==> src/rtl/sisc_core.sv <==
// sisc_core: multi-cycle SISC execution core.
// The core fetches one instruction per handshake, reads operands from an internal
// register file and executes on an internal ALU. It then updates the {C,N,V,Z}
// status flags and writes the result back.
// Optional feature macro: SISC_SAT_EN. When it is defined, ADD/SUB/ADDI saturate
// on signed overflow instead of wrapping.
module sisc_core #(
  parameter int WIDTH = 32,
  parameter int NREGS = 16
) (
  input  logic             clk,
  input  logic             rst_f,
  input  logic [31:0]      instruction,
  input  logic             instr_valid,
  output logic             instr_ready,
  output logic [3:0]       stat,
  output logic             wb_valid,
  output logic [3:0]       wb_addr,
  output logic [WIDTH-1:0] wb_data,
  output logic             halted,
  input  logic [3:0]       dbg_addr,
  output logic [WIDTH-1:0] dbg_data
);

  typedef enum logic [2:0] {
    S_FETCH, S_DECODE, S_EXECUTE, S_WRITEBACK, S_HALT
  } state_t;

  localparam logic [3:0] OP_ALU  = 4'h1;
  localparam logic [3:0] OP_ADDI = 4'h2;
  localparam logic [3:0] OP_HALT = 4'hF;

  state_t state_q, state_d;

  logic signed [WIDTH-1:0] regs [16];

  // Fetch stage: latched instruction word and its fields
  logic [31:0] instr_p0;
  logic [3:0]  op_p0, rd_p0, rs_p0, rt_p0;
  logic [15:0] imm_p0;
  logic signed [WIDTH-1:0] imm_ext_p0, rs_val, rt_val;

  assign op_p0  = instr_p0[31:28];
  assign rd_p0  = instr_p0[27:24];
  assign rs_p0  = instr_p0[23:20];
  assign rt_p0  = instr_p0[19:16];
  assign imm_p0 = instr_p0[15:0];
  assign imm_ext_p0 = WIDTH'($signed(imm_p0));

  // Register reads return zero for any index at or above NREGS.
  assign rs_val   = (32'(rs_p0) < NREGS) ? regs[rs_p0] : '0;
  assign rt_val   = (32'(rt_p0) < NREGS) ? regs[rt_p0] : '0;
  assign dbg_data = (32'(dbg_addr) < NREGS) ? regs[dbg_addr] : '0;

  // Decode stage: latched operands and operation select
  logic signed [WIDTH-1:0] opa_p1, opb_p1;
  logic                    is_addi_p1;
  logic [2:0]              fn_p1;
  logic [3:0]              rd_p1;

  // Execute stage: ALU result and flags
  logic signed [WIDTH-1:0] alu_r, res_p2;
  logic [WIDTH:0]          sum_w;
  logic                    alu_c, alu_v;
  logic [3:0]              stat_d;

`ifdef SISC_SAT_EN
  // Clamp an overflowed signed sum to the extreme in the direction of operand a.
  function automatic logic signed [WIDTH-1:0] sat_ovf(input logic signed [WIDTH-1:0] r,
                                                      input logic ovf,
                                                      input logic a_neg);
    if (!ovf)
      return r;
    else if (a_neg)
      return {1'b1, {(WIDTH-1){1'b0}}};
    else
      return {1'b0, {(WIDTH-1){1'b1}}};
  endfunction
`endif

  // Next-state and handshake/status outputs of the control FSM
  always_comb begin
    state_d     = state_q;
    instr_ready = 1'b0;
    wb_valid    = 1'b0;
    halted      = 1'b0;
    case (state_q)
      S_FETCH: begin
        instr_ready = !rst_f;
        if (instr_valid) state_d = S_DECODE;
      end
      S_DECODE: begin
        case (op_p0)
          OP_HALT:         state_d = S_HALT;
          OP_ALU, OP_ADDI: state_d = S_EXECUTE;
          default:         state_d = S_FETCH;
        endcase
      end
      S_EXECUTE:   state_d = S_WRITEBACK;
      S_WRITEBACK: begin
        wb_valid = !rst_f;
        state_d  = S_FETCH;
      end
      S_HALT: begin
        halted  = 1'b1;
        state_d = S_HALT;
      end
      default: state_d = S_FETCH;
    endcase
  end

  // State register; reset aborts whatever instruction is in flight
  always_ff @(posedge clk) begin
    if (rst_f) state_q <= S_FETCH;
    else       state_q <= state_d;
  end

  // Capture the instruction word on handshake
  always_ff @(posedge clk) begin
    if (state_q == S_FETCH && instr_valid) instr_p0 <= instruction;
  end

  // Latch operands during DECODE; ADDI takes the sign-extended immediate as b
  always_ff @(posedge clk) begin
    if (state_q == S_DECODE) begin
      opa_p1     <= rs_val;
      opb_p1     <= (op_p0 == OP_ADDI) ? imm_ext_p0 : rt_val;
      is_addi_p1 <= (op_p0 == OP_ADDI);
      fn_p1      <= imm_p0[2:0];
      rd_p1      <= rd_p0;
    end
  end

  // ALU: raw result with carry and signed-overflow flags
  always_comb begin
    sum_w = '0;
    alu_r = '0;
    alu_c = 1'b0;
    alu_v = 1'b0;
    if (is_addi_p1 || fn_p1 == 3'd0) begin
      sum_w = {1'b0, opa_p1} + {1'b0, opb_p1};
      alu_r = sum_w[WIDTH-1:0];
      alu_c = sum_w[WIDTH];
      alu_v = (opa_p1[WIDTH-1] == opb_p1[WIDTH-1]) && (alu_r[WIDTH-1] != opa_p1[WIDTH-1]);
    end else begin
      case (fn_p1)
        3'd1: begin
          // C here is the carry of a + ~b + 1, i.e. 1 means no borrow
          sum_w = {1'b0, opa_p1} + {1'b0, ~opb_p1} + (WIDTH+1)'(1);
          alu_r = sum_w[WIDTH-1:0];
          alu_c = sum_w[WIDTH];
          alu_v = (opa_p1[WIDTH-1] != opb_p1[WIDTH-1]) && (alu_r[WIDTH-1] != opa_p1[WIDTH-1]);
        end
        3'd2: alu_r = opa_p1 & opb_p1;
        3'd3: alu_r = opa_p1 | opb_p1;
        3'd4: alu_r = opa_p1 ^ opb_p1;
        3'd5: alu_r = ~opa_p1;
        3'd6: begin
          alu_r = {opa_p1[WIDTH-2:0], 1'b0};
          alu_c = opa_p1[WIDTH-1];
        end
        default: begin
          alu_r = {1'b0, opa_p1[WIDTH-1:1]};
          alu_c = opa_p1[0];
        end
      endcase
    end
`ifdef SISC_SAT_EN
    res_p2 = sat_ovf(alu_r, alu_v, opa_p1[WIDTH-1]);
`else
    res_p2 = alu_r;
`endif
    stat_d = {alu_c, res_p2[WIDTH-1], alu_v, (res_p2 == '0)};
  end

  // Execute/writeback boundary: flags and writeback port are registered in EXECUTE
  always_ff @(posedge clk) begin
    if (rst_f) begin
      stat    <= 4'b0000;
      wb_addr <= 4'd0;
      wb_data <= '0;
    end else if (state_q == S_EXECUTE) begin
      stat    <= stat_d;
      wb_addr <= rd_p1;
      wb_data <= res_p2;
    end
  end

  // Register file write at the end of WRITEBACK; unimplemented indices drop the write
  always_ff @(posedge clk) begin
    if (rst_f) begin
      for (int i = 0; i < 16; i++) regs[i] <= '0;
    end else if (state_q == S_WRITEBACK && 32'(wb_addr) < NREGS) begin
      regs[wb_addr] <= wb_data;
    end
  end

endmodule

==> config.mk <==
export PLATFORM = ihp-sg13g2
export DESIGN_NAME = sisc_core
export DESIGN_NICKNAME = d
export VERILOG_FILES = /design/src/rtl/sisc_core.sv
export SDC_FILE = /design/constraint.sdc
export NUM_CORES = 1
export LEC_CHECK = 0
export BUFFER_PORTS_ARGS = -buffer_cell sg13g2_buf_2
export CAP_MARGIN = 20
export CORE_MARGIN = 20
export CORE_UTILIZATION = 49
export DETAILED_ROUTE_END_ITERATION = 10
export GPL_ROUTABILITY_DRIVEN = 1
export PLACE_DENSITY_LB_ADDON = 0.15
export SYNTH_ARGS = -nofsm -noshare
export SYNTH_HDL_FRONTEND = slang
export SYNTH_SLANG_ARGS = --single-unit
==> constraint.sdc <==
create_clock -name clk -period 2.9 [get_ports clk]
set_clock_uncertainty 0.15 [all_clocks]
set_input_delay 0.435 -clock clk [delete_from_list [all_inputs] [get_ports clk]]
set_output_delay 0.435 -clock clk [all_outputs]
set_load 0.005 [all_outputs]
==> flow_metrics.tcl, run 1 <==
set metrics [dict create \
    status "finished, violations left" \
    violations "fanout limit, setup timing" \
    slowest_delay_ns 0.28 \
    grt.overflow.total 0 \
    fmax_mhz 338 \
    cts_root_buf "buf_16" \
    seq_area_frac_synth 0.392 \
    relSlewSlack 0.681 \
    hold_ws_ns 0.121 \
    area_delta_synth_final_pct 15.8 \
    power_density_mw_per_mm2 279 \
    cts_tree "done" \
    die_h_um 451 \
    die_w_um 451 \
    track_usage 0.130 \
    well_tap_count 0 \
    cp.arrival_ns 3.03 \
    ctsHtreeMaxLevel 4 \
    setup_slack_ns -0.0577 \
    critPathRequiredTime_ns 2.98 \
    cts_hold_buf 0 \
    wl_per_cell_um 36.1 \
    final_antenna_net_count 0 \
    period_share 1.02 \
    drv_fanout 2 \
    antenna_found_initial 0 \
    start_util 0.498 \
    hp-class "input pin to flip-flop" \
    dpl.hpwl_mm 166 \
    cp_cell_sequence "buf_2, nor2b_1, a221oi_1, nand4_1, buf_2, a21o_1, a221oi_1, a21o_1, mux2_1, o21ai_1, nand4_1, or4_1, nor4_2, nand4_1, or4_1, o21ai_1" \
    drive_gt1_frac 0.0762 \
    firstDrtPassIters 5 \
    pin_count 114 \
    gp_congestion 0.509 \
    timing.setup.tns_ns -0.0577 \
    totalWireLength_mm 211 \
    yosys_register_bits 662 \
    reg2reg_to "stat[0]$_SDFFE_PP0P_" \
    power_mw 26.7 \
    critPathKind "flip-flop to flip-flop" \
    coreArea_mm2 0.166 \
    syn_area_mm2 0.0827 \
    cpMostUsedCell "nand4_1" \
    worst_pin_slew_ns 0.800 \
    drt_iter0_markers 2633 \
    leakage_nw 4900 \
    maxSlewViolCount 0 \
    slowest_stage "or4_1" \
    remaining_drc_errors 0 \
    worstRegToRegCells 16 \
    min_path_cells 2 \
    hold-path-endpoint "instr_p0[14]$_DFFE_PP_" \
    ir_drop_mv 9.12 \
    synthFlopType "dfrbpq_1" \
    final_net_count 5878 \
    utilization 0.577 \
    synth_cell_type_count 38 \
    rows 107 \
    cap_viol_max_count 0 \
    regToRegSetupSlack_ns -0.06 \
    cp_max_fo 7 \
    synth_warnings 1 \
    cts.clk_slew.worst_paths_ns 0.03 \
    clk_latency_ns 0.36 \
    reg2reg_from "opb_p1[1]$_DFFE_PP_" \
    hold_viol_final 0 \
    fin_crit_ns 2.96 \
    cts_buffers 100 \
    grt_pass1_vias 38224 \
    endpoint_kind "flip-flop" \
    synthCells 4738 \
    grt_start_max_net_pins 17 \
    portBuffers 113 \
    synth_top_area_cell "dfrbpq_1" \
    vias 38985 \
    setup_viol 1 \
    min_from "instruction[14]" \
    start_kind "flip-flop" \
    cts_sinks 662 \
    grt_pass1_wl_mm 303 \
    dp_slack_ns -0.0508 \
    yosys.area.top_type_share 0.392 \
    synth_area_per_cell_um2 17.5 \
    vias_per_cell 6.66 \
    startpoint "opb_p1[1]$_DFFE_PP_" \
    cts_buffer_depth 3 \
    synth_area_leaders "dfrbpq_1, mux4_1, o21ai_1" \
    rsz0062_at_grt "yes" \
    die-area_mm2 0.203 \
]
## cells in the final DEF, fill, tap and decap left out, types with 7 or more instances in the layout
cell type,instances
buf_4,29
nor3_1,45
and2_1,56
nor2b_1,38
nor2_1,167
nand2b_1,556
or3_1,19
a21o_1,30
nand2_1,732
inv_1,53
xor2_1,18
xnor2_1,29
buf_16,113
nand4_1,36
a221oi_1,48
a21oi_1,178
nor4_2,8
tiehi,662
buf_8,31
a21oi_2,7
o21ai_1,716
dfrbpq_1,658
nand3_1,58
mux4_1,482
nor4_1,14
buf_2,239
buf_1,646
a22oi_1,46
or2_1,29
mux2_1,67
or4_1,8
## logic make-up after synthesis
logic type | Yosys count | synth area share
mux | 549 | 0.237
compound gates | 1025 | 0.118
simple gates | 1789 | 0.181
xor+xnor | 47 | 0.00825
buf+inv | 665 | 0.0640
flops | 662 | 0.392
other cells | 1 | 0.0000877
## sequential cells by signal, indices dropped and copies added (netlist names), named ones only
register / count
regs: 512
instr_p0: 32
opa_p1: 32
opb_p1: 32
wb_data: 31
rd_p1: 4
stat: 4
wb_addr: 4
fn_p1: 3
state_q: 3
is_addi_p1: 1
## report_power, final
| part | switching (mW) | internal, mW | total (mW) |
|---|---|---|---|
| clock | 2.95 | 5.65 | 8.61 |
| combinational | 2.42 | 2.81 | 5.23 |
| sequential | 0.237 | 12.6 | 12.9 |
| total | 5.61 | 21.1 | 26.7 |
## what timing repair did
action | 4_1_cts | 5_1_grt
hold endpoints to repair | 0 | 0
pin swaps | 11 | 27
setup endpoints to repair | 1 | 4
gates resized for setup | 5 | 16
setup buffers | 10 | 13
## routing by layer
| layer | global-route usage | routed length [um] | vias to the layer above |
|---|---|---|---|
| Metal1 | - | - | 19370 |
| Metal2 | 0.307 | 105000 | 18315 |
| Metal3 | 0.217 | 96500 | 1266 |
| Metal4 | 0.00338 | 9180 | 34 |
| Metal5 | 0.00138 | 848 | - |
## how the worst max path moves through the flow
stage	end	slack [ns]	cells after the start
2_1_floorplan	stat[0]$_SDFFE_PP0P_	0.28	19
3_3_place_gp	stat[0]$_SDFFE_PP0P_	-0.08	15
3_5_place_dp	stat[0]$_SDFFE_PP0P_	-0.05	16
4_1_cts	stat[0]$_SDFFE_PP0P_	0.005	17
5_1_grt	stat[0]$_SDFFE_PP0P_	-0.14	16
6_report	stat[0]$_SDFFE_PP0P_	-0.06	16
## synth_stat cells (18+ instances only)
library cell and n:
a22oi_1 46, o21ai_1 716, a21oi_1 182, or3_1 19, a21o_1 30, or2_1 29, buf_4 31, buf_2 66
inv_1 53, nor2b_1 38, and2_1 56, mux4_1 482, buf_1 498, mux2_1 67, nand2_1 732, nand3_1 58
a221oi_1 48, xnor2_1 29, dfrbpq_1 662, xor2_1 18, nor3_1 45, nor2_1 167, nor4_1 18, nand4_1 36
nand2b_1 559
## worst max-delay path, delay by kind of cell, from the launching register on
family,cells,cell delay [ns]
AND/OR/NAND/NOR,7,1.26
AO/OA/AOI/OAI,6,0.82
flip-flops,1,0.20
buffers and inverters,2,0.20
multiplexers,1,0.17
## through the flow
stage	instances	area, um^2
after floorplan	5399	87500
after global placement	5714	90300
after detailed placement	5714	90300
after CTS	5838	95600
after global routing	5851	95800
final	5855	95800
## area by class of cell
cell class,count,area [um^2]
Inverter,58,325
Fill cell,8790,70200
Clock buffer,113,5130
Antenna cell,4,21.8
Sequential cell,662,32400
Tie cell,662,4800
Clock inverter,1,7.26
Multi-Input combinational cell,3410,45100
Timing Repair Buffer,945,8010
No activity file was read; power rests on OpenSTA's default activity.
==> run 2, diff against run 1 <==
Settings changed: PLACE_DENSITY set to 0.77, PLACE_DENSITY_LB_ADDON 0.15 to unset.
==> run 2 against run 1 <==
Effect of this change:
- the run still ends with fanout limit, setup timing unresolved
- core utilization down 0.46 points
- register-to-register slack better by 0.04 ns
- power down 0.63%
- combinational power decreased by 2%
- routed wire length down 2.4%
- global-route usage is 0.28 points lower
- non-clock buffer count decreased by 50
- maximum frequency grew 1.5%
- cell area decreased by 0.80%
- sequential power about the same
- largest power group unchanged
==> flow_metrics.tcl, run 2 (synthesized netlist as in run 1, its figures left out) <==
set metrics [dict create \
    track_usage 0.127 \
    largest-register "regs" \
    grt.overflow.total 0 \
    start_kind "flip-flop" \
    reg2reg_from "opb_p1[0]$_DFFE_PP_" \
    totalWireLength_mm 206 \
    hold_viol_final 0 \
    final_common_cell "nand2_1" \
    gp_congestion 0.541 \
    largest_reg_flops 512 \
    min_from "instruction[12]" \
    setup_viol 1 \
    dpl.hpwl_mm 158 \
    start_util 0.498 \
    drv_fanout 1 \
    die_w_um 451 \
    hp-class "input pin to flip-flop" \
    cp.arrival_ns 3.00 \
    cpMostUsedCell "nor4_2" \
    power_density_mw_per_mm2 279 \
    leakage_nw 5000 \
    wl_per_cell_um 35.5 \
    period_share 1.00 \
    utilization 0.573 \
    cts_buffers 100 \
    antenna_found_initial 1 \
    remaining_drc_errors 0 \
    placed_cells 5663 \
    cp_max_fo 4 \
    portBuffers 113 \
    reg2reg_to "stat[0]$_SDFFE_PP0P_" \
    critPathKind "flip-flop to flip-flop" \
    area_delta_synth_final_pct 14.9 \
    cp_cell_sequence "nor2b_2, buf_2, nor3_2, nor4_2, nor4_2, buf_1, o21ai_1, a21oi_2, mux2_1, a221oi_1, nand4_1, or4_1, nor4_2, nand4_1, or4_1, o21ai_1" \
    maxSlewViolCount 0 \
    worstRegToRegCells 16 \
    ctsHtreeMaxLevel 4 \
    mostFrequentLayoutCells "nand2_1, o21ai_1, tiehi" \
    slowest_delay_ns 0.30 \
    pin_count 114 \
    cts_buffer_depth 3 \
    ir_drop_mv 15.1 \
    antennaDiodeCount 0 \
    vias 40267 \
    cap_viol_max_count 0 \
    fin_crit_ns 2.91 \
    endpoint_kind "flip-flop" \
    coreArea_mm2 0.166 \
    relSlewSlack 0.787 \
    fin_cells 5801 \
    die-area_mm2 0.203 \
    violations "fanout limit, setup timing" \
    critPathRequiredTime_ns 2.98 \
    grt_pass1_wl_mm 302 \
    grt_start_max_net_pins 17 \
    cts_tree "done" \
    drt_iter0_markers 3279 \
    drive_gt1_frac 0.0690 \
    timing.setup.tns_ns -0.0130 \
    cts_root_buf "buf_16" \
    clk_latency_ns 0.36 \
    cts_sinks 662 \
    setup_slack_ns -0.0130 \
    rows 107 \
    fmax_mhz 343 \
    hold-path-endpoint "instr_p0[12]$_DFFE_PP_" \
    final_antenna_net_count 0 \
    cts.clk_slew.worst_paths_ns 0.02 \
    regToRegSetupSlack_ns -0.01 \
    slowest_stage "or4_1" \
    well_tap_count 0 \
    final_net_count 5828 \
    firstDrtPassIters 5 \
    worst_pin_slew_ns 0.533 \
    rsz0062_at_grt "yes" \
    vias_per_cell 6.94 \
    hold_ws_ns 0.115 \
    cts_hold_buf 0 \
    status "finished, violations left" \
    die_h_um 451 \
    grt_pass1_vias 38728 \
    min_path_cells 2 \
]
## run 2: what timing repair did
action	4_1_cts	5_1_grt
resized for setup	5	14
setup buffers	12	14
setup endpoints to repair	1	5
cloned	0	0
pin swaps	9	25
## run 2: power by group
| group | switching [mW] | internal (mW) |
|---|---|---|
| Sequential | 0.237 | 12.6 |
| Clock | 2.91 | 5.65 |
| Combinational | 2.35 | 2.75 |
## run 2: worst max-delay path by stage
stage / end / slack (ns) / depth (start not counted) / start
global placement: stat[0]$_SDFFE_PP0P_ / 0.007 / 16 / opb_p1[0]$_DFFE_PP_
detailed placement: stat[0]$_SDFFE_PP0P_ / -0.009 / 16 / opb_p1[0]$_DFFE_PP_
global route: stat[0]$_SDFFE_PP0P_ / -0.07 / 16 / opb_p1[0]$_DFFE_PP_
finish: stat[0]$_SDFFE_PP0P_ / -0.01 / 16 / opb_p1[0]$_DFFE_PP_
CTS: stat[0]$_SDFFE_PP0P_ / 0.01 / 17 / opa_p1[2]$_DFFE_PP_
floorplan: stat[0]$_SDFFE_PP0P_ / 0.28 / 19 / opb_p1[0]$_DFFE_PP_
## run 2: area by class of cell
type	count	area, um^2
Inverter	58	325
Clock inverter	1	7.26
Sequential cell	662	32400
Clock buffer	113	5130
Tie cell	662	4800
Fill cell	8479	71000
Timing Repair Buffer	895	7300
Multi-Input combinational cell	3410	45000
## run 2: per-layer routing
| metal | wire (um) | track usage | up-vias |
|---|---|---|---|
| Metal5 | 940 | 0.000882 | - |
| Metal2 | 98200 | 0.305 | 18750 |
| Metal1 | - | - | 19293 |
| Metal3 | 91100 | 0.205 | 2154 |
| Metal4 | 15800 | 0.00794 | 70 |
## run 2: critical path, delay by kind of cell (launching register included)
family          cells  cell delay [ns]
compound gates      4             0.46
flops               1             0.19
simple gates        9             1.57
buf+inv             2             0.24
mux                 1             0.17
## run 2: through the flow
step                area, um^2  setup WS [ns]  total power [mW]
finish                   95000        -0.0130              26.5
global route             95000        -0.0694              27.1
CTS                      94900         0.0147              26.4
detailed placement       89600       -0.00867              17.9
global placement         89600        0.00691              17.8
floorplan                87500          0.276              16.9
==> run 3, diff against run 2 <==
Settings changed: SETUP_SLACK_MARGIN set to 0.1.
==> run 3 against run 2 <==
Effect of this change:
- the flow still finishes with violations (fanout limit, setup timing)
- setup slack worse by 0.027 ns
- global-route usage about the same
- largest cell class unchanged
- non-clock buffer count up 19
- sequential share of layout area shrank 0.085 points
- flip-flop and latch count is the same
- largest power group unchanged
- routed wire length increased by 0.27%
- hold slack worse by 0.00067 ns
- sequential power barely moved
- first-iteration DRC count is 0.58% higher
- via count increased by 0.62%
- power is 0.32% higher
- cell area grew 0.26%
==> flow_metrics.tcl, run 3 (synthesized netlist as in run 1, its figures left out) <==
set metrics [dict create \
    rsz0062_at_grt "yes" \
    ir_drop_mv 15.1 \
    pin_count 114 \
    power_density_mw_per_mm2 279 \
    fillers 8460 \
    cts_tree "done" \
    wl_per_cell_um 35.5 \
    grt.overflow.total 0 \
    critPathRequiredTime_ns 2.99 \
    track_usage 0.128 \
    rows 107 \
    start_util 0.498 \
    fin_area_mm2 0.0953 \
    leakage_nw 4990 \
    grt_pass1_vias 38808 \
    relSlewSlack 0.790 \
    slowest_stage "a221oi_1" \
    antenna_found_initial 1 \
    drv_fanout 1 \
    die-area_mm2 0.203 \
    firstDrtPassIters 5 \
    well_tap_count 0 \
    start_kind "flip-flop" \
    cts_hold_buf 0 \
    status "finished, violations left" \
    vias_per_cell 6.96 \
    violations "fanout limit, setup timing" \
    setup_viol 3 \
    cts_root_buf "buf_16" \
    maxSlewViolCount 0 \
    cpMostUsedCell "buf_1" \
    placed_cell_area_mm2 0.0896 \
    clk_latency_ns 0.36 \
    hold_viol_final 0 \
    totalWireLength_mm 207 \
    largest_reg_flops 512 \
    cts_buffer_depth 3 \
    dp_slack_ns -0.00867 \
    grt_start_max_net_pins 17 \
    cp.arrival_ns 3.03 \
    drive_gt1_frac 0.0722 \
    period_share 1.01 \
    critPathKind "flip-flop to flip-flop" \
    cts_buffers 100 \
    final_common_cell "nand2_1" \
    fin_crit_ns 2.94 \
    area_delta_synth_final_pct 15.2 \
    dpl.hpwl_mm 158 \
    cp_max_fo 4 \
    antennaDiodeCount 0 \
    setup_slack_ns -0.0400 \
    vias 40516 \
    hold_ws_ns 0.115 \
    grt_pass1_wl_mm 302 \
    slowest_delay_ns 0.21 \
    hp-class "input pin to flip-flop" \
    worst_pin_slew_ns 0.526 \
    mostFrequentLayoutCells "nand2_1, o21ai_1, tiehi" \
    final_antenna_net_count 0 \
    remaining_drc_errors 0 \
    drt_iter0_markers 3298 \
    cap_viol_max_count 0 \
    fin_cells 5820 \
    ctsHtreeMaxLevel 4 \
    endpoint_kind "flip-flop" \
    fmax_mhz 340 \
    register_area_mm2 0.0324 \
    cts.clk_slew.worst_paths_ns 0.02 \
    gp_congestion 0.541 \
    die_h_um 451 \
    placed_cells 5663 \
    final_net_count 5847 \
    largest-register "regs" \
    cts_sinks 662 \
    coreArea_mm2 0.166 \
    portBuffers 113 \
    die_w_um 451 \
    multi_input_area_mm2 0.0451 \
]
-- run 3: cell count changes in the layout (fill, tap and decap cells not counted), moves of 2 or more --
cell     delta
nand2_2     +3
nor4_2      +2
buf_1       +8
nand2_1     -3
buf_8       +2
buf_4       +2
nor4_1      -2
buf_2       +7
-- run 3: area by class of cell --
cell class,count,area share
Inverter,58,0.00341
Tie cell,662,0.0504
Timing Repair Buffer,914,0.0787
Clock inverter,1,0.0000762
Multi-Input combinational cell,3410,0.473
Sequential cell,662,0.340
Clock buffer,113,0.0538
-- run 3: final timing paths --
path	depth (start not counted)	from	to	slack (ns)
hold / removal	2	instruction[12]	instr_p0[12]$_DFFE_PP_	0.11
hold reg to reg	2	rd_p1[0]$_DFFE_PP_	wb_addr[0]$_SDFFE_PP0P_	0.16
setup / recovery	26	opb_p1[0]$_DFFE_PP_	wb_data[8]$_SDFFE_PP0P_	-0.04
setup reg to reg	26	opb_p1[0]$_DFFE_PP_	wb_data[8]$_SDFFE_PP0P_	-0.04
-- run 3: what timing repair did --
item | 4_1_cts | 5_1_grt
gates resized for setup | 9 | 28
pin swaps | 20 | 22
setup buffers | 29 | 14
cloned | 0 | 0
setup endpoints to repair | 4 | 8
-- run 3: critical path: cells and delay by family (launching register included) --
kind | cells | cell delay, ns
flip-flops | 1 | 0.19
buffers and inverters | 15 | 1.22
AO/OA/AOI/OAI | 4 | 0.47
AND/OR/NAND/NOR | 6 | 0.62
multiplexers | 1 | 0.17
-- run 3: metrics by stage --
stage          power [mW]   util  TNS (ns)
2_1_floorplan        16.9      -         0
3_3_place_gp         17.8  0.540         0
3_5_place_dp         17.9  0.540  -0.00867
4_1_cts              26.4  0.573         0
5_1_grt              27.2  0.574    -0.474
6_report             26.6  0.574   -0.0951
-- run 3: where the power goes --
group | switching (mW) | internal [mW] | total, mW
logic | 2.39 | 2.79 | 5.18
clock network | 2.91 | 5.65 | 8.57
registers | 0.239 | 12.6 | 12.9
-- run 3: routing by layer --
metal | vias up | wire length, um | GRT usage | share of wire
Metal1 | 19328 | - | - | -
Metal2 | 19000 | 98600 | 0.306 | 0.48
Metal3 | 2118 | 91400 | 0.205 | 0.44
Metal4 | 70 | 15700 | 0.00796 | 0.076
Metal5 | - | 913 | 0.000882 | 0.0044
